===== src/rtl/control_sequencer.sv =====
// Microcoded fetch/decode/execute sequencer for the 8-bit bus CPU.
// The step counter runs T0..T4 or parks in HALTED. All strobes are a combinational decode of (step, opcode, flags).
module control_sequencer #(
  parameter int DATA_WIDTH   = 8,
  parameter int OPCODE_WIDTH = 4
) (
  input  logic                  i_CLOCK,
  input  logic                  i_CLEAR,
  input  logic [DATA_WIDTH-1:0] i_INSTRUCTION,
  input  logic                  i_ZERO_FLAG,
  input  logic                  i_CARRY_FLAG,
  output logic                  o_PC_OUT,
  output logic                  o_PC_INC,
  output logic                  o_PC_LOAD,
  output logic                  o_MAR_IN,
  output logic                  o_RAM_OUT,
  output logic                  o_RAM_IN,
  output logic                  o_IR_IN,
  output logic                  o_IR_OUT,
  output logic                  o_A_IN,
  output logic                  o_A_OUT,
  output logic                  o_B_IN,
  output logic                  o_ALU_OUT,
  output logic                  o_ALU_SUB,
  output logic                  o_FLAGS_IN,
  output logic                  o_OUT_IN,
  output logic                  o_HALT,
  output logic [2:0]            o_STEP
);

  typedef enum logic [2:0] {T0 = 3'd0, T1 = 3'd1, T2 = 3'd2, T3 = 3'd3, T4 = 3'd4, HALTED = 3'd5} state_t;

  typedef struct packed {
    logic pc_out, pc_inc, pc_load, mar_in, ram_out, ram_in, ir_in, ir_out;
    logic a_in, a_out, b_in, alu_out, alu_sub, flags_in, out_in, halt;
  } ctrl_t;

  localparam logic [OPCODE_WIDTH-1:0] OP_LDA = OPCODE_WIDTH'(4'h1);
  localparam logic [OPCODE_WIDTH-1:0] OP_ADD = OPCODE_WIDTH'(4'h2);
  localparam logic [OPCODE_WIDTH-1:0] OP_SUB = OPCODE_WIDTH'(4'h3);
  localparam logic [OPCODE_WIDTH-1:0] OP_STA = OPCODE_WIDTH'(4'h4);
  localparam logic [OPCODE_WIDTH-1:0] OP_LDI = OPCODE_WIDTH'(4'h5);
  localparam logic [OPCODE_WIDTH-1:0] OP_JMP = OPCODE_WIDTH'(4'h6);
  localparam logic [OPCODE_WIDTH-1:0] OP_JC  = OPCODE_WIDTH'(4'h7);
  localparam logic [OPCODE_WIDTH-1:0] OP_JZ  = OPCODE_WIDTH'(4'h8);
  localparam logic [OPCODE_WIDTH-1:0] OP_OUT = OPCODE_WIDTH'(4'hE);
  localparam logic [OPCODE_WIDTH-1:0] OP_HLT = OPCODE_WIDTH'(4'hF);

  state_t                  r_state, w_next;
  ctrl_t                   w_ctrl, w_gated;
  logic [OPCODE_WIDTH-1:0] w_op;

  assign w_op = i_INSTRUCTION[DATA_WIDTH-1 -: OPCODE_WIDTH];

  always_ff @(posedge i_CLOCK or posedge i_CLEAR) begin
    if (i_CLEAR) r_state <= T0;
    else         r_state <= w_next;
  end

  always_comb begin
    w_ctrl = '0;
    w_next = T0;
    case (r_state)
      T0: begin
        w_ctrl.pc_out = 1'b1; w_ctrl.mar_in = 1'b1;
        w_next = T1;
      end
      T1: begin
        w_ctrl.ram_out = 1'b1; w_ctrl.ir_in = 1'b1; w_ctrl.pc_inc = 1'b1;
        w_next = T2;
      end
      T2: begin
        case (w_op)
          OP_LDA, OP_ADD, OP_SUB, OP_STA: begin
            w_ctrl.ir_out = 1'b1; w_ctrl.mar_in = 1'b1;
            w_next = T3;
          end
          OP_LDI: begin w_ctrl.ir_out = 1'b1; w_ctrl.a_in = 1'b1; end
          OP_JMP: begin w_ctrl.ir_out = 1'b1; w_ctrl.pc_load = 1'b1; end
          // Flags only move on FLAGS_IN edges, so sampling them live here is safe
          OP_JC:  begin w_ctrl.ir_out = 1'b1; w_ctrl.pc_load = i_CARRY_FLAG; end
          OP_JZ:  begin w_ctrl.ir_out = 1'b1; w_ctrl.pc_load = i_ZERO_FLAG; end
          OP_OUT: begin w_ctrl.a_out = 1'b1; w_ctrl.out_in = 1'b1; end
          OP_HLT: begin w_ctrl.halt = 1'b1; w_next = HALTED; end
          default: ;
        endcase
      end
      T3: begin
        case (w_op)
          OP_LDA: begin w_ctrl.ram_out = 1'b1; w_ctrl.a_in = 1'b1; end
          OP_STA: begin w_ctrl.a_out = 1'b1; w_ctrl.ram_in = 1'b1; end
          OP_ADD, OP_SUB: begin
            w_ctrl.ram_out = 1'b1; w_ctrl.b_in = 1'b1;
            w_ctrl.alu_sub = (w_op == OP_SUB);
            w_next = T4;
          end
          default: ;
        endcase
      end
      T4: begin
        if (w_op == OP_ADD || w_op == OP_SUB) begin
          w_ctrl.alu_out = 1'b1; w_ctrl.a_in = 1'b1; w_ctrl.flags_in = 1'b1;
          w_ctrl.alu_sub = (w_op == OP_SUB);
        end
      end
      HALTED: begin
        w_ctrl.halt = 1'b1;
        w_next = HALTED;
      end
      default: w_next = T0;
    endcase
  end

  // Clear forces every strobe low immediately, not just from the next edge
  assign w_gated = i_CLEAR ? '0 : w_ctrl;

  assign o_PC_OUT   = w_gated.pc_out;
  assign o_PC_INC   = w_gated.pc_inc;
  assign o_PC_LOAD  = w_gated.pc_load;
  assign o_MAR_IN   = w_gated.mar_in;
  assign o_RAM_OUT  = w_gated.ram_out;
  assign o_RAM_IN   = w_gated.ram_in;
  assign o_IR_IN    = w_gated.ir_in;
  assign o_IR_OUT   = w_gated.ir_out;
  assign o_A_IN     = w_gated.a_in;
  assign o_A_OUT    = w_gated.a_out;
  assign o_B_IN     = w_gated.b_in;
  assign o_ALU_OUT  = w_gated.alu_out;
  assign o_ALU_SUB  = w_gated.alu_sub;
  assign o_FLAGS_IN = w_gated.flags_in;
  assign o_OUT_IN   = w_gated.out_in;
  assign o_HALT     = w_gated.halt;
  assign o_STEP     = i_CLEAR ? 3'd0 : (r_state == HALTED) ? 3'd2 : r_state;

endmodule

===== config.mk =====
export PLATFORM = ihp-sg13g2
export DESIGN_NAME = control_sequencer
export DESIGN_NICKNAME = d
export VERILOG_FILES = /design/src/rtl/control_sequencer.sv
export SDC_FILE = /design/constraint.sdc
export NUM_CORES = 1
export LEC_CHECK = 0
export BUFFER_PORTS_ARGS = -buffer_cell sg13g2_buf_2
export CAP_MARGIN = 20
export CELL_PAD_IN_SITES_DETAIL_PLACEMENT = 1
export CELL_PAD_IN_SITES_GLOBAL_PLACEMENT = 1
export CORE_AREA = 35 35 98 101
export DETAILED_ROUTE_END_ITERATION = 6
export DIE_AREA = 0 0 133 136
export PLACE_DENSITY = 0.58
export SYNTH_ARGS = -nofsm -noshare
export SYNTH_HDL_FRONTEND = slang
export SYNTH_SLANG_ARGS = --single-unit

===== constraint.sdc =====
create_clock -name i_CLOCK -period 2.4 [get_ports i_CLOCK]
set_clock_uncertainty 0.1 [all_clocks]
set_input_delay 0.48 -clock i_CLOCK [delete_from_list [all_inputs] [get_ports i_CLOCK]]
set_output_delay 0.48 -clock i_CLOCK [all_outputs]
set_load 0.05 [all_outputs]

===== ihp-sg13g2_excerpts/config.mk =====
# Some lines of ihp-sg13g2/config.mk
# The design's config.mk overrides what is set with ?=.
export DONT_USE_CELLS += \
sg13g2_lgcp_1 \
sg13g2_sighold \
sg13g2_slgcp_1 \
sg13g2_dfrbp_2
export IO_PLACER_V ?= Metal2
export IO_PLACER_H ?= Metal3
export CORE_MARGIN ?= 17.5
export PLACE_DENSITY ?= 0.65
export MIN_ROUTING_LAYER    ?= Metal2
export MAX_ROUTING_LAYER    ?= Metal5

===== ihp-sg13g2_excerpts/tech.lef =====
# Some lines of ihp-sg13g2/lef/sg13g2_tech.lef
LAYER Metal1
  TYPE ROUTING ;
  DIRECTION HORIZONTAL ;
  PITCH 0.42 ;
  WIDTH 0.16 ;
END Metal1
LAYER Metal2
  TYPE ROUTING ;
  DIRECTION VERTICAL ;
  PITCH 0.48 ;
  WIDTH 0.20 ;
END Metal2
LAYER Metal3
  TYPE ROUTING ;
  DIRECTION HORIZONTAL ;
  PITCH 0.42 ;
  WIDTH 0.20 ;
END Metal3
LAYER Metal4
  TYPE ROUTING ;
  DIRECTION VERTICAL ;
  PITCH 0.48 ;
  WIDTH 0.20 ;
END Metal4
LAYER Metal5
  TYPE ROUTING ;
  DIRECTION HORIZONTAL ;
  PITCH 0.42 ;
  WIDTH 0.20 ;
END Metal5
# Some lines of ihp-sg13g2/lef/sg13g2_stdcell.lef
SITE CoreSite
  CLASS CORE ;
  SIZE 0.48 BY 3.78 ;
END CoreSite

===== ihp-sg13g2_excerpts/setRC.tcl =====
# Some lines of ihp-sg13g2/setRC.tcl
# kohm/um and pF/um, for estimates until the routed wires are extracted.
set_layer_rc -layer Metal2 -resistance 2.53519E-03 -capacitance 1.69121E-04
set_layer_rc -layer Metal3 -resistance 1.54329E-03 -capacitance 1.82832E-04
set_layer_rc -layer Metal4 -resistance 6.31424E-04 -capacitance 1.66454E-04
set_layer_rc -layer Metal5 -resistance 6.84051E-04 -capacitance 8.57431E-05
set_wire_rc -signal -resistance 2.07259E-03 -capacitance 1.73072E-04
set_wire_rc -clock -resistance 2.48603E-03 -capacitance 1.44812E-04

===== ihp-sg13g2_excerpts/cells.lib =====
/* Parts of the Liberty data used for synthesis and timing (excerpt, values as in the source). It
   holds, for a selection of cell families, the type with the most instances after synthesis of the
   first run. Some cells of the worst setup path after synthesis of the first run are included.
   Delay tables are given for some arcs of that path. Further tables are examples, with their first
   few index points only. Other cells, attributes and tables are omitted. */
/* ihp-sg13g2/lib/sg13g2_stdcell_typ_1p20V_25C.lib */
library (sg13g2_stdcell_typ_1p20V_25C) {
  delay_model : table_lookup;
  capacitive_load_unit (1,pf);
  leakage_power_unit : "1pW";
  time_unit : "1ns";
  voltage_unit : "1V";
  nom_temperature : 25;
  nom_voltage : 1.2;
  operating_conditions (sg13g2_stdcell_typ_1p20V_25C) {
    process : 1;
    temperature : 25;
    voltage : 1.2;
  }
  lu_table_template (TIMING_DELAY_7x7ds1) {
    variable_1 : input_net_transition;
    variable_2 : total_output_net_capacitance;
  }
  power_lut_template (passive_POWER_7x1ds1) {
    variable_1 : input_transition_time;
  }
  cell (sg13g2_a21oi_1) {
    area : 9.072;
    cell_leakage_power : 114.477;
    pin (Y) {
      direction : "output";
      function : "!((A1*A2)+B1)";
      max_capacitance : 0.3;
    }
    pin (A1) {
      direction : "input";
      capacitance : 0.00301392;
    }
    pin (A2) {
      direction : "input";
      capacitance : 0.00304949;
    }
    pin (B1) {
      direction : "input";
      capacitance : 0.00287829;
    }
  }
  cell (sg13g2_buf_16) {
    area : 45.36;
    pin (X) {
      direction : "output";
      function : "A";
      max_capacitance : 4.8;
      timing () {
        related_pin : "A";
        timing_sense : positive_unate;
        timing_type : combinational;
        cell_fall (TIMING_DELAY_7x7ds1) {
          index_1 ("0.0186, 0.0966, 0.174, 0.3294, 0.6408, 1.263, 2.5074");
          index_2 ("0.001, 0.3744, 0.624, 1.0368, 1.728, 2.88, 4.8");
          values ( \
            "0.0631229, 0.12956, 0.165312, 0.223308, 0.320019, 0.480939, 0.749005", \
            "0.100157, 0.167888, 0.203552, 0.261638, 0.358405, 0.519348, 0.78702", \
            "0.124746, 0.194519, 0.230303, 0.288416, 0.385101, 0.546034, 0.813954", \
            "0.160312, 0.234926, 0.270804, 0.328902, 0.425571, 0.586231, 0.854067", \
            "0.208986, 0.292811, 0.329244, 0.386726, 0.482565, 0.643289, 0.910704", \
            "0.26891, 0.367907, 0.406347, 0.464199, 0.560185, 0.719694, 0.985989", \
            "0.346639, 0.465055, 0.50836, 0.569306, 0.66554, 0.826143, 1.0922" \
          );
        }
      }
    }
    pin (A) {
      direction : "input";
      capacitance : 0.0170499;
    }
  }
  cell (sg13g2_dfrbpq_1) {
    area : 48.9888;
    cell_leakage_power : 510.516;
    pin (Q) {
      direction : "output";
      function : "IQ";
      max_capacitance : 0.3;
    }
    pin (CLK) {
      direction : "input";
      capacitance : 0.00276968;
      internal_power () {
        rise_power (passive_POWER_7x1ds1) {
          index_1 ("0.0186, 0.0966");
          values ( \
            "0.0110468, 0.0106605" \
          );
        }
      }
    }
    pin (D) {
      direction : "input";
      capacitance : 0.00141962;
    }
    pin (RESET_B) {
      direction : "input";
      capacitance : 0.00508666;
    }
    ff (IQ,IQN) {
      clear : "RESET_B'";
      clocked_on : "CLK";
      next_state : "D";
    }
  }
  cell (sg13g2_inv_1) {
    area : 5.4432;
    cell_leakage_power : 63.0032;
    pin (Y) {
      direction : "output";
      function : "!(A)";
      max_capacitance : 0.3;
    }
    pin (A) {
      direction : "input";
      capacitance : 0.00286745;
    }
  }
  cell (sg13g2_nand3_1) {
    area : 9.072;
    cell_leakage_power : 87.1848;
    pin (Y) {
      direction : "output";
      function : "!(A*B*C)";
      max_capacitance : 0.3;
      timing () {
        related_pin : "C";
        timing_sense : negative_unate;
        timing_type : combinational;
        cell_fall (TIMING_DELAY_7x7ds1) {
          index_1 ("0.0186, 0.0966, 0.174, 0.3294, 0.6408, 1.263, 2.5074");
          index_2 ("0.001, 0.0234, 0.039, 0.0648, 0.108, 0.18, 0.3");
          values ( \
            "0.0571511, 0.192513, 0.285443, 0.439264, 0.696317, 1.12471, 1.839", \
            "0.0828929, 0.223763, 0.317191, 0.471129, 0.728545, 1.15743, 1.87152", \
            "0.099889, 0.250183, 0.344842, 0.499122, 0.756678, 1.18554, 1.8998", \
            "0.123249, 0.295429, 0.395541, 0.55316, 0.811579, 1.24064, 1.95658", \
            "0.153729, 0.37037, 0.482429, 0.65214, 0.919915, 1.35218, 2.06685", \
            "0.191117, 0.4857, 0.621321, 0.817591, 1.11162, 1.56554, 2.29138", \
            "0.248953, 0.650458, 0.832689, 1.07665, 1.42319, 1.93123, 2.70611" \
          );
        }
      }
    }
    pin (A) {
      direction : "input";
      capacitance : 0.00287977;
    }
    pin (B) {
      direction : "input";
      capacitance : 0.00300949;
    }
    pin (C) {
      direction : "input";
      capacitance : 0.00297917;
    }
  }
  cell (sg13g2_nor2_2) {
    area : 10.8864;
    pin (Y) {
      direction : "output";
      function : "!(A+B)";
      max_capacitance : 0.3;
      timing () {
        related_pin : "A";
        timing_sense : negative_unate;
        timing_type : combinational;
        cell_rise (TIMING_DELAY_7x7ds1) {
          index_1 ("0.0186, 0.0966, 0.174, 0.3294, 0.6408, 1.263, 2.5074");
          index_2 ("0.001, 0.0234, 0.039, 0.0648, 0.108, 0.18, 0.3");
          values ( \
            "0.0393946, 0.106203, 0.15156, 0.226241, 0.351065, 0.55913, 0.905332", \
            "0.0627281, 0.136898, 0.183051, 0.258155, 0.383367, 0.591488, 0.938075", \
            "0.0745904, 0.16073, 0.209575, 0.286174, 0.411712, 0.620061, 0.966714", \
            "0.0886413, 0.198483, 0.254663, 0.338018, 0.468399, 0.678387, 1.02547", \
            "0.103554, 0.253653, 0.325128, 0.424193, 0.570256, 0.792368, 1.14477", \
            "0.12346, 0.326083, 0.422011, 0.551189, 0.728166, 0.984079, 1.36435", \
            "0.151259, 0.4223, 0.551574, 0.725507, 0.961217, 1.27751, 1.72753" \
          );
        }
      }
    }
    pin (A) {
      direction : "input";
      capacitance : 0.00580332;
    }
    pin (B) {
      direction : "input";
      capacitance : 0.00560432;
    }
  }
  cell (sg13g2_nor3_1) {
    area : 9.072;
    cell_leakage_power : 95.0841;
    pin (Y) {
      direction : "output";
      function : "!(A+B+C)";
      max_capacitance : 0.3;
    }
    pin (A) {
      direction : "input";
      capacitance : 0.00301098;
    }
    pin (B) {
      direction : "input";
      capacitance : 0.00302226;
    }
    pin (C) {
      direction : "input";
      capacitance : 0.00289876;
    }
  }
}

; Use of the excerpt's cells after synthesis of the first run
[synth_cell_usage]
columns = cell_type, count, total_area_um2
row1 = nand3_1, 9, 81.6
row2 = nor3_1, 8, 72.6
row3 = a21oi_1, 6, 54.4
row4 = inv_1, 5, 27.2
row5 = dfrbpq_1, 3, 147.0
row6 = nor2_2, 2, 21.8
row7 = buf_16, 1, 45.4
row8 = other types (18), 41, 406.4
row9 = total, 75, 856.4

; Worst setup path after synthesis of the first run, arc by arc
; No wires, ideal clock.
[synth_path_start]
kind = input to output
input_arrival_ns = 0.4800
[synth_path_arcs]
columns = cell_type, pins, edges, input_slew_ns, load_pF, arc_delay_ns, out_arrival_ns
row1 = buf_16, A->X, fall->fall, 0.0000, 0.0388, 0.0610, 0.5410
row2 = nor2_2, A->Y, fall->rise, 0.0226, 0.0116, 0.0725, 0.6135
row3 = nand3_1, C->Y, rise->fall, 0.0654, 0.0120, 0.1404, 0.7539
row4 = nor3_1, B->Y, fall->rise, 0.1270, 0.0500, 0.5428, 1.2967
[synth_capture]
t_arrival_ns = 1.2967
required_ns = 1.8200
setup_slack_ns = 0.5233

==> results of run 1 <==
power groups by stage:
| stage | sequential (mW) | combinational [mW] | clock, mW |
|---|---|---|---|
| after CTS | 0.115 | 0.223 | 0.0423 |
| after global routing | 0.117 | 0.239 | 0.0444 |
| final | 0.114 | 0.217 | 0.0412 |
| after global placement | 0.114 | 0.219 | 0 |
| after detailed placement | 0.115 | 0.223 | 0 |
| after floorplan | 0.0999 | 0.191 | 0 |
per-layer routing:
metal / up-vias / wire (um)
Metal5: - / 0
Metal4: 0 / 17
Metal3: 4 / 1360
Metal2: 254 / 1560
Metal1: 311 / -
per-stage QoR:
step,hold WS (ns),instances,power [mW],utilization (%)
2_1_floorplan,0.247,75,0.291,-
3_3_place_gp,0.294,99,0.333,26.7
3_5_place_dp,0.304,99,0.338,26.7
4_1_cts,0.312,103,0.379,27.6
5_1_grt,0.337,103,0.401,27.6
6_report,0.307,103,0.372,27.6
worst max path at each step:
stage / endpoint / slack (ns) / from / cells past startpoint
floorplan: o_ALU_SUB / 0.52 / i_INSTRUCTION[6] / 4
global placement: o_A_IN / 0.50 / i_INSTRUCTION[6] / 7
detailed placement: o_A_IN / 0.48 / i_INSTRUCTION[6] / 7
CTS: o_A_IN / 0.48 / i_INSTRUCTION[6] / 7
global route: o_OUT_IN / 0.40 / i_CLEAR / 5
finish: o_OUT_IN / 0.50 / i_CLEAR / 5
worst max-delay path: stages:
cell and delay [ns]:
buf_2 0.10, nor2_1 0.22, nand3_1 0.21, nor3_1 0.14, buf_2 0.18
logic make-up after synthesis:
kind of cell	after synthesis	synth area share, %
simple gates	48	49.8
buf+inv	11	15.5
compound gates	9	10.2
xor+xnor	3	5.08
flops	3	17.2
mux	1	2.33
cells in the final DEF, fill, tap and decap left out, types with 2 or more instances in the layout:
| master | instances |
|---|---|
| dfrbpq_1 | 3 |
| buf_1 | 3 |
| xnor2_1 | 3 |
| a21oi_1 | 6 |
| nor2_1 | 7 |
| nand2_1 | 9 |
| inv_1 | 6 |
| nand2b_1 | 4 |
| nand3_1 | 9 |
| nand4_1 | 2 |
| buf_2 | 29 |
| nor3_1 | 8 |
| nor2_2 | 2 |
| and2_1 | 2 |
| o21ai_1 | 2 |
final cells by class:
type | instances | share of cell area [%]
repair buffers | 29 | 24.6
flip-flops and latches | 3 | 14.0
multi-input cells | 61 | 55.0
clock inverters | 1 | 0.519
inverters | 6 | 3.29
clock buffers | 3 | 2.60
==> run_summary.xml, run 1 <==
<?xml version="1.0" encoding="UTF-8"?>
<metrics>
  <group name="placement">
    <metric name="port_buffers" unit="">26</metric>
    <metric name="dpl_worst_slack" unit="ns">0.483</metric>
    <metric name="hpwlAfterDp" unit="mm">2.57</metric>
    <metric name="place_area" unit="mm2">0.00102</metric>
    <metric name="routabilityCongestion" unit="">0.480</metric>
  </group>
  <group name="route">
    <metric name="detail_route.vias_per_cell" unit="">5.52</metric>
    <metric name="drtIter0Drc" unit="">7</metric>
    <metric name="detail_route.first_pass.iterations" unit="">4</metric>
    <metric name="dr_total_vias" unit="">569</metric>
    <metric name="finalWirelength" unit="mm">2.94</metric>
    <metric name="routedWlPerCell" unit="um">28.6</metric>
    <metric name="post-route-drc-count" unit="">0</metric>
    <metric name="detail-route-antenna-nets" unit="">0</metric>
  </group>
  <group name="grt">
    <metric name="initial_antenna_violation_count" unit="">0</metric>
    <metric name="grt.overflow.total" unit="">0</metric>
    <metric name="gr-usage-metal4" unit="%">0</metric>
    <metric name="grt_first_pass_wirelength" unit="mm">4.34</metric>
    <metric name="grt_start_max_net_pins" unit="">9</metric>
    <metric name="use_metal3" unit="%">3.73</metric>
    <metric name="grt_use_metal2" unit="%">5.35</metric>
    <metric name="first_global_vias" unit="">591</metric>
    <metric name="global_route_layer_with_the_greatest_usage" unit="">Metal2</metric>
    <metric name="grt_util_overall" unit="%">2.22</metric>
  </group>
  <group name="floorplan">
    <metric name="initial_utilization" unit="%">22.5</metric>
    <metric name="chipHeight" unit="um">136</metric>
    <metric name="io_pins" unit="">31</metric>
    <metric name="floorplan.die_area" unit="mm2">0.0181</metric>
    <metric name="floorplan.tapcells" unit="">0</metric>
    <metric name="core_region_area" unit="mm2">0.00380</metric>
    <metric name="dieWidth" unit="um">133</metric>
    <metric name="placementRows" unit="">16</metric>
  </group>
  <group name="pwr">
    <metric name="net-switching-power" unit="mW">0.188</metric>
    <metric name="vdd.ir_drop.worst" unit="uV">1040</metric>
    <metric name="clock_power_share" unit="%">11.1</metric>
    <metric name="power.internal" unit="mW">0.184</metric>
    <metric name="leakage" unit="nW">162</metric>
    <metric name="cellPowerDensity" unit="mW/mm2">355</metric>
    <metric name="power.sequential.fraction" unit="%">30.6</metric>
    <metric name="pwr-share-comb" unit="%">58.3</metric>
    <metric name="switch_share" unit="%">50.5</metric>
  </group>
  <group name="cells_and_area">
    <metric name="post_route_cells_drive_above_1_share" unit="%">33.0</metric>
    <metric name="syn_to_final_growth" unit="%">22.5</metric>
    <metric name="n_fill_cell" unit="">322</metric>
    <metric name="largest_register_ffs" unit="">3</metric>
    <metric name="seq_area" unit="um2">147</metric>
    <metric name="registers.top_by_ff_count" unit="">r_state</metric>
    <metric name="multi_input_comb_area" unit="um2">577</metric>
    <metric name="largest_registers" unit="">r_state x3</metric>
    <metric name="finalNetCount" unit="">116</metric>
    <metric name="n_antenna_cell" unit="">0</metric>
    <metric name="fin_area" unit="mm2">0.00105</metric>
  </group>
  <group name="synth">
    <metric name="synthesis.nets" unit="">87</metric>
    <metric name="synth_area" unit="um2">856</metric>
    <metric name="synthTopCellsByCount" unit="">nand2_1 (9), nand3_1 (9), nor3_1 (8)</metric>
    <metric name="synth_instances" unit="">75</metric>
    <metric name="synth_top_cell_by_area" unit="">dfrbpq_1</metric>
    <metric name="yosys_warnings" unit="">1</metric>
    <metric name="post_synth_num_cell_types" unit="">25</metric>
    <metric name="ys_dominant_reg_cell" unit="">dfrbpq_1</metric>
    <metric name="ys_seq_elements" unit="">3</metric>
    <metric name="synth.top_cell.area_share" unit="%">17.2</metric>
    <metric name="synthesis.area_per_instance" unit="um2">11.4</metric>
    <metric name="seq_area_frac_synth" unit="%">17.2</metric>
    <metric name="post_synth_main_area_contributors" unit="">dfrbpq_1 (17%), nand3_1 (9.5%), nor3_1 (8.5%)</metric>
  </group>
  <group name="clock_tree">
    <metric name="cts_sinks" unit="">3</metric>
    <metric name="quantity_of_hold_fixing_buffers_added_after_cts" unit="">0</metric>
    <metric name="cts_max_level" unit="">1</metric>
    <metric name="post_cts_resize_count" unit="">0</metric>
    <metric name="clock_latency" unit="ns">0.13</metric>
    <metric name="clk_transition_reported_paths" unit="ns">0.03</metric>
    <metric name="ctsRootBufferMaster" unit="">buf_2</metric>
    <metric name="max-clock-path-buffers" unit="">2</metric>
    <metric name="cts_post_setup_buffers_inserted" unit="">0</metric>
    <metric name="numCtsBuffers" unit="">3</metric>
    <metric name="tritoncts" unit="">done</metric>
  </group>
  <group name="setup_path">
    <metric name="critical_path_arrival" unit="ns">1.32</metric>
    <metric name="regToRegEndpoint" unit="">r_state[0]$_DFF_PP0_</metric>
    <metric name="end_kind" unit="">primary output</metric>
    <metric name="worst_r2r_startpoint" unit="">r_state[0]$_DFF_PP0_</metric>
    <metric name="worstSetupPathType" unit="">in2out</metric>
    <metric name="start_kind" unit="">primary input</metric>
    <metric name="depth_of_the_worst_register_to_register_path" unit="">4</metric>
    <metric name="worstPathMaxFanout" unit="">8</metric>
    <metric name="worstPathRequired" unit="ns">1.82</metric>
    <metric name="timing.reg2reg.setup_slack" unit="ns">1.40</metric>
  </group>
  <group name="timing">
    <metric name="slew-limit-headroom" unit="%">90.2</metric>
    <metric name="setup_viol" unit="">0</metric>
    <metric name="max_fanout_violation_count" unit="">0</metric>
    <metric name="setup_slack" unit="ns">0.497</metric>
    <metric name="final_critical_path_required_period" unit="ns">1.90</metric>
    <metric name="final-max-slew-violation-count" unit="">0</metric>
    <metric name="finalHoldViolCount" unit="">0</metric>
    <metric name="min_period_over_period" unit="%">79.3</metric>
    <metric name="top_achievable_clock_speed" unit="MHz">526</metric>
    <metric name="rsz0062_at_grt" unit="">no</metric>
    <metric name="finalSetupTns" unit="ns">0</metric>
    <metric name="max_slew.worst_pin.slew" unit="ns">0.247</metric>
  </group>
  <group name="min_path">
    <metric name="hp-class" unit="">reg2reg</metric>
    <metric name="timing.hold.worst.start" unit="">r_state[2]$_DFF_PP0_</metric>
    <metric name="worstHoldEndpoint" unit="">r_state[0]$_DFF_PP0_</metric>
    <metric name="hold_depth" unit="">2</metric>
  </group>
  <group name="job">
    <metric name="max_cap_violations" unit="">0</metric>
  </group>
  <group name="status">
    <metric name="run_status" unit="">complete, no violations</metric>
  </group>
</metrics>
Power figures use the tool's default switching activity.
==> inputs of run 2 (changes only) <==
- PLACE_DENSITY: 0.58 -> 0.61
- clock period: 2.4 -> 1.6 ns (I/O delays scaled with it)
==> run 2 against run 1 <==
Compared with the run above:
- setup slack lost 0.41 ns
- global-route usage grew 0.061 points
- sequential cell count is the same
- power grew 53%
- die area is the same
- largest cell class unchanged
- first-iteration DRC count grew to 3.0 times the previous value
- highest routed layer unchanged
- hold slack gained 0.0026 ns
- combinational power grew 58%
- design area grew 2.9%
- clock-buffer cell count is the same
- non-clock buffer count grew 4
- wire length grew 2.2%
- largest power group unchanged
==> run_summary.xml, run 2 (same netlist as run 1, synthesis figures left out) <==
<?xml version="1.0" encoding="UTF-8"?>
<metrics>
  <group name="setup_path">
    <metric name="crit_slowest_cell" unit="">nor2_1</metric>
    <metric name="start_kind" unit="">primary input</metric>
    <metric name="critPathMostFrequentCell" unit="">buf_2</metric>
    <metric name="critical_path_arrival" unit="ns">1.09</metric>
    <metric name="worstSetupPathType" unit="">in2out</metric>
    <metric name="critical_path.cell_chain" unit="">buf_2 &gt; nor2_1 &gt; xnor2_1 &gt; nand2_1 &gt; a21oi_1 &gt; buf_2</metric>
    <metric name="critical_path.max_stage_delay" unit="ns">0.18</metric>
    <metric name="end_kind" unit="">primary output</metric>
    <metric name="worstPathMaxFanout" unit="">8</metric>
    <metric name="worstPathRequired" unit="ns">1.18</metric>
  </group>
  <group name="grt">
    <metric name="first_global_vias" unit="">677</metric>
    <metric name="initial_antenna_violation_count" unit="">0</metric>
    <metric name="gr-usage-metal4" unit="%">0</metric>
    <metric name="grt.overflow.total" unit="">0</metric>
    <metric name="grt_use_metal2" unit="%">4.97</metric>
    <metric name="grt_util_overall" unit="%">2.29</metric>
    <metric name="use_metal3" unit="%">4.24</metric>
    <metric name="global_route_layer_with_the_greatest_usage" unit="">Metal2</metric>
    <metric name="grt_start_max_net_pins" unit="">9</metric>
    <metric name="grt_first_pass_wirelength" unit="mm">4.48</metric>
  </group>
  <group name="clock_tree">
    <metric name="clock_latency" unit="ns">0.14</metric>
    <metric name="max-clock-path-buffers" unit="">2</metric>
    <metric name="cts_max_level" unit="">1</metric>
    <metric name="clk_transition_reported_paths" unit="ns">0.03</metric>
    <metric name="cts_post_setup_buffers_inserted" unit="">0</metric>
    <metric name="ctsRootBufferMaster" unit="">buf_2</metric>
    <metric name="numCtsBuffers" unit="">3</metric>
    <metric name="tritoncts" unit="">done</metric>
    <metric name="quantity_of_hold_fixing_buffers_added_after_cts" unit="">0</metric>
    <metric name="post_cts_resize_count" unit="">0</metric>
    <metric name="cts_sinks" unit="">3</metric>
  </group>
  <group name="route">
    <metric name="wl_metal3" unit="mm">1.51</metric>
    <metric name="drtIter0Drc" unit="">21</metric>
    <metric name="routedWlPerCell" unit="um">28.1</metric>
    <metric name="detail_route.first_pass.iterations" unit="">3</metric>
    <metric name="dr_total_vias" unit="">603</metric>
    <metric name="detail-route-antenna-nets" unit="">0</metric>
    <metric name="metal4WireLength" unit="um">5</metric>
    <metric name="finalWirelength" unit="mm">3.01</metric>
    <metric name="post-route-drc-count" unit="">0</metric>
    <metric name="detail_route.vias_per_cell" unit="">5.64</metric>
    <metric name="wl_metal2" unit="mm">1.49</metric>
  </group>
  <group name="pwr">
    <metric name="power" unit="mW">0.569</metric>
    <metric name="vdd.ir_drop.worst" unit="uV">1150</metric>
    <metric name="cellPowerDensity" unit="mW/mm2">527</metric>
    <metric name="leakage" unit="nW">162</metric>
  </group>
  <group name="timing">
    <metric name="final_critical_path_required_period" unit="ns">1.51</metric>
    <metric name="min_period_over_period" unit="%">94.3</metric>
    <metric name="top_achievable_clock_speed" unit="MHz">663</metric>
    <metric name="finalHoldViolCount" unit="">0</metric>
    <metric name="final-max-slew-violation-count" unit="">0</metric>
    <metric name="max_slew.worst_pin.slew" unit="ns">0.191</metric>
    <metric name="rsz0062_at_grt" unit="">no</metric>
    <metric name="max_fanout_violation_count" unit="">0</metric>
    <metric name="slew-limit-headroom" unit="%">92.4</metric>
    <metric name="setup_slack" unit="ns">0.0911</metric>
    <metric name="setup_viol" unit="">0</metric>
    <metric name="finalSetupTns" unit="ns">0</metric>
  </group>
  <group name="cells_and_area">
    <metric name="final_common_cell" unit="">buf_2</metric>
    <metric name="n_antenna_cell" unit="">0</metric>
    <metric name="syn_to_final_growth" unit="%">26.1</metric>
    <metric name="fin_area" unit="mm2">0.00108</metric>
    <metric name="layout.core_utilization" unit="%">28.4</metric>
    <metric name="finalNetCount" unit="">120</metric>
    <metric name="post_route_cells_drive_above_1_share" unit="%">32.7</metric>
    <metric name="largest_registers" unit="">r_state x3</metric>
    <metric name="final_cell_mix" unit="">buf_2 (30), nand2_1 (9), nand3_1 (9)</metric>
    <metric name="registers.top_by_ff_count" unit="">r_state</metric>
    <metric name="largest_register_ffs" unit="">3</metric>
  </group>
  <group name="floorplan">
    <metric name="floorplan.tapcells" unit="">0</metric>
    <metric name="io_pins" unit="">31</metric>
    <metric name="dieWidth" unit="um">133</metric>
    <metric name="placementRows" unit="">16</metric>
    <metric name="initial_utilization" unit="%">22.5</metric>
    <metric name="chipHeight" unit="um">136</metric>
    <metric name="floorplan.die_area" unit="mm2">0.0181</metric>
    <metric name="core_region_area" unit="mm2">0.00380</metric>
  </group>
  <group name="placement">
    <metric name="place_area" unit="mm2">0.00105</metric>
    <metric name="port_buffers" unit="">26</metric>
    <metric name="hpwlAfterDp" unit="mm">2.61</metric>
    <metric name="routabilityCongestion" unit="">0.491</metric>
    <metric name="dpl_worst_slack" unit="ns">0.0736</metric>
  </group>
  <group name="status">
    <metric name="run_status" unit="">complete, no violations</metric>
  </group>
  <group name="job">
    <metric name="max_cap_violations" unit="">0</metric>
  </group>
  <group name="min_path">
    <metric name="hp-class" unit="">reg2reg</metric>
  </group>
</metrics>
## run 2: power breakdown
part           internal, mW  switching (mW)  total, mW
Combinational         0.103           0.240      0.343
Sequential            0.140          0.0228      0.163
Clock                0.0384          0.0252     0.0638
Total                 0.281           0.288      0.569
## run 2: worst max-delay path: cells and delay by family
family,cells,cell delay [ns]
compound gates,1,0.09
xor+xnor,1,0.14
simple gates,2,0.28
buf+inv,2,0.26
## run 2: layer usage
metal	vias up	part of all wire, %
Metal5	-	0
Metal4	0	0.17
Metal3	2	50
Metal2	282	50
Metal1	319	-
## run 2: through the flow
step | instances | hold slack, ns
2_1_floorplan | 75 | 0.247
6_report | 107 | 0.310
3_5_place_dp | 103 | 0.309
4_1_cts | 107 | 0.316
5_1_grt | 107 | 0.362
3_3_place_gp | 103 | 0.298
## run 2: cell type report
type                    count  area, um2
fillers                   315       2720
multi-input cells          61        577
repair buffers             33        288
flip-flops and latches      3        147
inverters                   6       34.5
clock buffers               3       27.2
clock inverters             1       5.44
## run 2: worst paths after layout
kind / to / slack (ns) / cells after the start / start
max in group asynchronous: r_state[2]$_DFF_PP0_ / 0.96 / 3 / i_CLEAR
worst max-delay path: o_MAR_IN / 0.09 / 6 / i_INSTRUCTION[4]
worst max register to register: r_state[0]$_DFF_PP0_ / 0.68 / 4 / r_state[0]$_DFF_PP0_
min in group asynchronous: r_state[1]$_DFF_PP0_ / 0.42 / 3 / i_CLEAR
worst min-delay path: r_state[0]$_DFF_PP0_ / 0.31 / 2 / r_state[2]$_DFF_PP0_
worst min register to register: r_state[0]$_DFF_PP0_ / 0.31 / 2 / r_state[2]$_DFF_PP0_
==> inputs of run 3 (changes only) <==
- PLACE_DENSITY: 0.61 -> 0.58
- SKIP_LAST_GASP: not set -> 1
- clock period: 1.6 -> 1.59 ns (I/O delays scaled with it)
==> run 3 against run 2 <==
Compared with the run above:
- clock power fell by 0.9%
- critical path depth fell by 1
- first-iteration DRC count fell by 14%
- largest power group unchanged
- wire length fell by 2.1%
==> run_summary.xml, run 3 (same netlist as run 1, synthesis figures left out) <==
<?xml version="1.0" encoding="UTF-8"?>
<metrics>
  <group name="status">
    <metric name="run_status" unit="">complete, no violations</metric>
  </group>
  <group name="floorplan">
    <metric name="chipHeight" unit="um">136</metric>
    <metric name="initial_utilization" unit="%">22.5</metric>
    <metric name="dieWidth" unit="um">133</metric>
    <metric name="core_region_area" unit="mm2">0.00380</metric>
    <metric name="io_pins" unit="">31</metric>
    <metric name="floorplan.die_area" unit="mm2">0.0181</metric>
    <metric name="floorplan.tapcells" unit="">0</metric>
    <metric name="placementRows" unit="">16</metric>
  </group>
  <group name="grt">
    <metric name="grt_util_overall" unit="%">2.18</metric>
    <metric name="grt_start_max_net_pins" unit="">9</metric>
    <metric name="grt.overflow.total" unit="">0</metric>
    <metric name="first_global_vias" unit="">643</metric>
    <metric name="initial_antenna_violation_count" unit="">0</metric>
    <metric name="grt_first_pass_wirelength" unit="mm">4.29</metric>
  </group>
  <group name="timing">
    <metric name="slew-limit-headroom" unit="%">92.9</metric>
    <metric name="max_fanout_violation_count" unit="">0</metric>
    <metric name="rsz0062_at_grt" unit="">no</metric>
    <metric name="finalHoldWorstSlack" unit="ns">0.330</metric>
    <metric name="finalHoldViolCount" unit="">0</metric>
    <metric name="top_achievable_clock_speed" unit="MHz">676</metric>
    <metric name="final-max-slew-violation-count" unit="">0</metric>
    <metric name="max_slew.worst_pin.slew" unit="ns">0.178</metric>
    <metric name="setup_slack" unit="ns">0.111</metric>
    <metric name="min_period_over_period" unit="%">93.0</metric>
    <metric name="final_critical_path_required_period" unit="ns">1.48</metric>
    <metric name="finalSetupTns" unit="ns">0</metric>
    <metric name="setup_viol" unit="">0</metric>
  </group>
  <group name="job">
    <metric name="max_cap_violations" unit="">0</metric>
  </group>
  <group name="pwr">
    <metric name="pwr-share-comb" unit="%">60.2</metric>
    <metric name="power.sequential.fraction" unit="%">28.8</metric>
    <metric name="cellPowerDensity" unit="mW/mm2">519</metric>
    <metric name="net-switching-power" unit="mW">0.287</metric>
    <metric name="leakage" unit="nW">160</metric>
    <metric name="switch_share" unit="%">50.1</metric>
    <metric name="clock_power_share" unit="%">11.0</metric>
    <metric name="power" unit="mW">0.573</metric>
    <metric name="power.internal" unit="mW">0.286</metric>
    <metric name="vdd.ir_drop.worst" unit="uV">1540</metric>
  </group>
  <group name="placement">
    <metric name="port_buffers" unit="">26</metric>
    <metric name="dpl_worst_slack" unit="ns">0.0916</metric>
    <metric name="hpwlAfterDp" unit="mm">2.54</metric>
    <metric name="routabilityCongestion" unit="">0.488</metric>
    <metric name="numPlacedInstances" unit="">104</metric>
    <metric name="place_area" unit="mm2">0.00107</metric>
  </group>
  <group name="clock_tree">
    <metric name="cts_sinks" unit="">3</metric>
    <metric name="clock_latency" unit="ns">0.13</metric>
    <metric name="max-clock-path-buffers" unit="">2</metric>
    <metric name="quantity_of_hold_fixing_buffers_added_after_cts" unit="">0</metric>
    <metric name="ctsRootBufferMaster" unit="">buf_2</metric>
    <metric name="cts_post_setup_buffers_inserted" unit="">0</metric>
    <metric name="tritoncts" unit="">done</metric>
    <metric name="post_cts_resize_count" unit="">0</metric>
    <metric name="numCtsBuffers" unit="">3</metric>
    <metric name="cts_max_level" unit="">1</metric>
    <metric name="clk_transition_reported_paths" unit="ns">0.03</metric>
  </group>
  <group name="cells_and_area">
    <metric name="largest_registers" unit="">r_state x3</metric>
    <metric name="final_cell_count_no_fill" unit="">108</metric>
    <metric name="largest_register_ffs" unit="">3</metric>
    <metric name="final_common_cell" unit="">buf_2</metric>
    <metric name="layout.core_utilization" unit="%">29.1</metric>
    <metric name="registers.top_by_ff_count" unit="">r_state</metric>
    <metric name="fin_area" unit="mm2">0.00110</metric>
    <metric name="n_antenna_cell" unit="">0</metric>
    <metric name="syn_to_final_growth" unit="%">29.0</metric>
    <metric name="final_cell_mix" unit="">buf_2 (29), nand2_1 (9), nand3_1 (9)</metric>
    <metric name="finalNetCount" unit="">121</metric>
    <metric name="post_route_cells_drive_above_1_share" unit="%">33.3</metric>
    <metric name="n_fill_cell" unit="">319</metric>
  </group>
  <group name="route">
    <metric name="post-route-drc-count" unit="">0</metric>
    <metric name="dr_total_vias" unit="">601</metric>
    <metric name="finalWirelength" unit="mm">2.94</metric>
    <metric name="routedWlPerCell" unit="um">27.3</metric>
    <metric name="detail_route.first_pass.iterations" unit="">4</metric>
    <metric name="detail-route-antenna-nets" unit="">0</metric>
    <metric name="drtIter0Drc" unit="">18</metric>
    <metric name="detail_route.vias_per_cell" unit="">5.56</metric>
  </group>
  <group name="min_path">
    <metric name="hp-class" unit="">reg2reg</metric>
  </group>
  <group name="setup_path">
    <metric name="worstSetupPathType" unit="">reg2out</metric>
    <metric name="critical_path_arrival" unit="ns">1.06</metric>
    <metric name="critical-path-top-delay-family" unit="">simple AND/OR/NAND/NOR gates</metric>
    <metric name="critical_path.max_stage_delay" unit="ns">0.23</metric>
    <metric name="end_kind" unit="">primary output</metric>
    <metric name="worstPathMaxFanout" unit="">5</metric>
    <metric name="crit_slowest_cell" unit="">dfrbpq_1</metric>
    <metric name="critical_path.cell_chain" unit="">nor2b_2 &gt; nand2_1 &gt; or3_1 &gt; a21oi_1 &gt; buf_2</metric>
    <metric name="worstPathRequired" unit="ns">1.17</metric>
    <metric name="start_kind" unit="">flip-flop</metric>
    <metric name="buffering_stage_count_on_the_worst_path_with_inverters_included" unit="">1</metric>
  </group>
</metrics>
run 3: changes by cell type in the layout (fill, tap and decap cells not counted), sizes merged:
cell,delta
buf,+1
run 3: layout make-up:
type	count	area [um2]	area share, %
Multi-Input combinational cell	61	581	52.5
Timing Repair Buffer	34	310	28.1
Sequential cell	3	147	13.3
Inverter	6	34.5	3.12
Clock buffer	3	27.2	2.46
Clock inverter	1	5.44	0.493
run 3: final timing paths:
| kind | start | endpoint | slack (ns) | cells after the start |
|---|---|---|---|---|
| max | r_state[1]$_DFF_PP0_ | o_HALT | 0.11 | 5 |
| min | r_state[2]$_DFF_PP0_ | r_state[0]$_DFF_PP0_ | 0.33 | 2 |
| max reg2reg | r_state[1]$_DFF_PP0_ | r_state[0]$_DFF_PP0_ | 0.66 | 4 |
| min reg2reg | r_state[2]$_DFF_PP0_ | r_state[0]$_DFF_PP0_ | 0.33 | 2 |
| max in group asynchronous | i_CLEAR | r_state[0]$_DFF_PP0_ | 0.93 | 3 |
| min in group asynchronous | i_CLEAR | r_state[2]$_DFF_PP0_ | 0.44 | 3 |
run 3: power groups by stage:
stage,Clock (mW),Combinational [mW],Sequential (mW)
after global routing,0.0708,0.380,0.170
final,0.0632,0.345,0.165
after floorplan,0,0.289,0.151
after global placement,0,0.352,0.164
after detailed placement,0,0.354,0.166
after CTS,0.0654,0.355,0.165
run 3: worst register-to-register path: cells and delay by family (launching register included):
kind	cells	stage delay (ns)
compound gates	1	0.06
buf+inv	1	0.15
flops	1	0.22
simple gates	2	0.28
run 3: per-layer routing:
metal / GRT usage [%] / vias to the layer above / wire (um)
Metal1: - / 322 / -
Metal2: 4.99 / 277 / 1490
Metal3: 3.83 / 2 / 1450
Metal4: 0 / 0 / 8
Metal5: 0 / - / 0
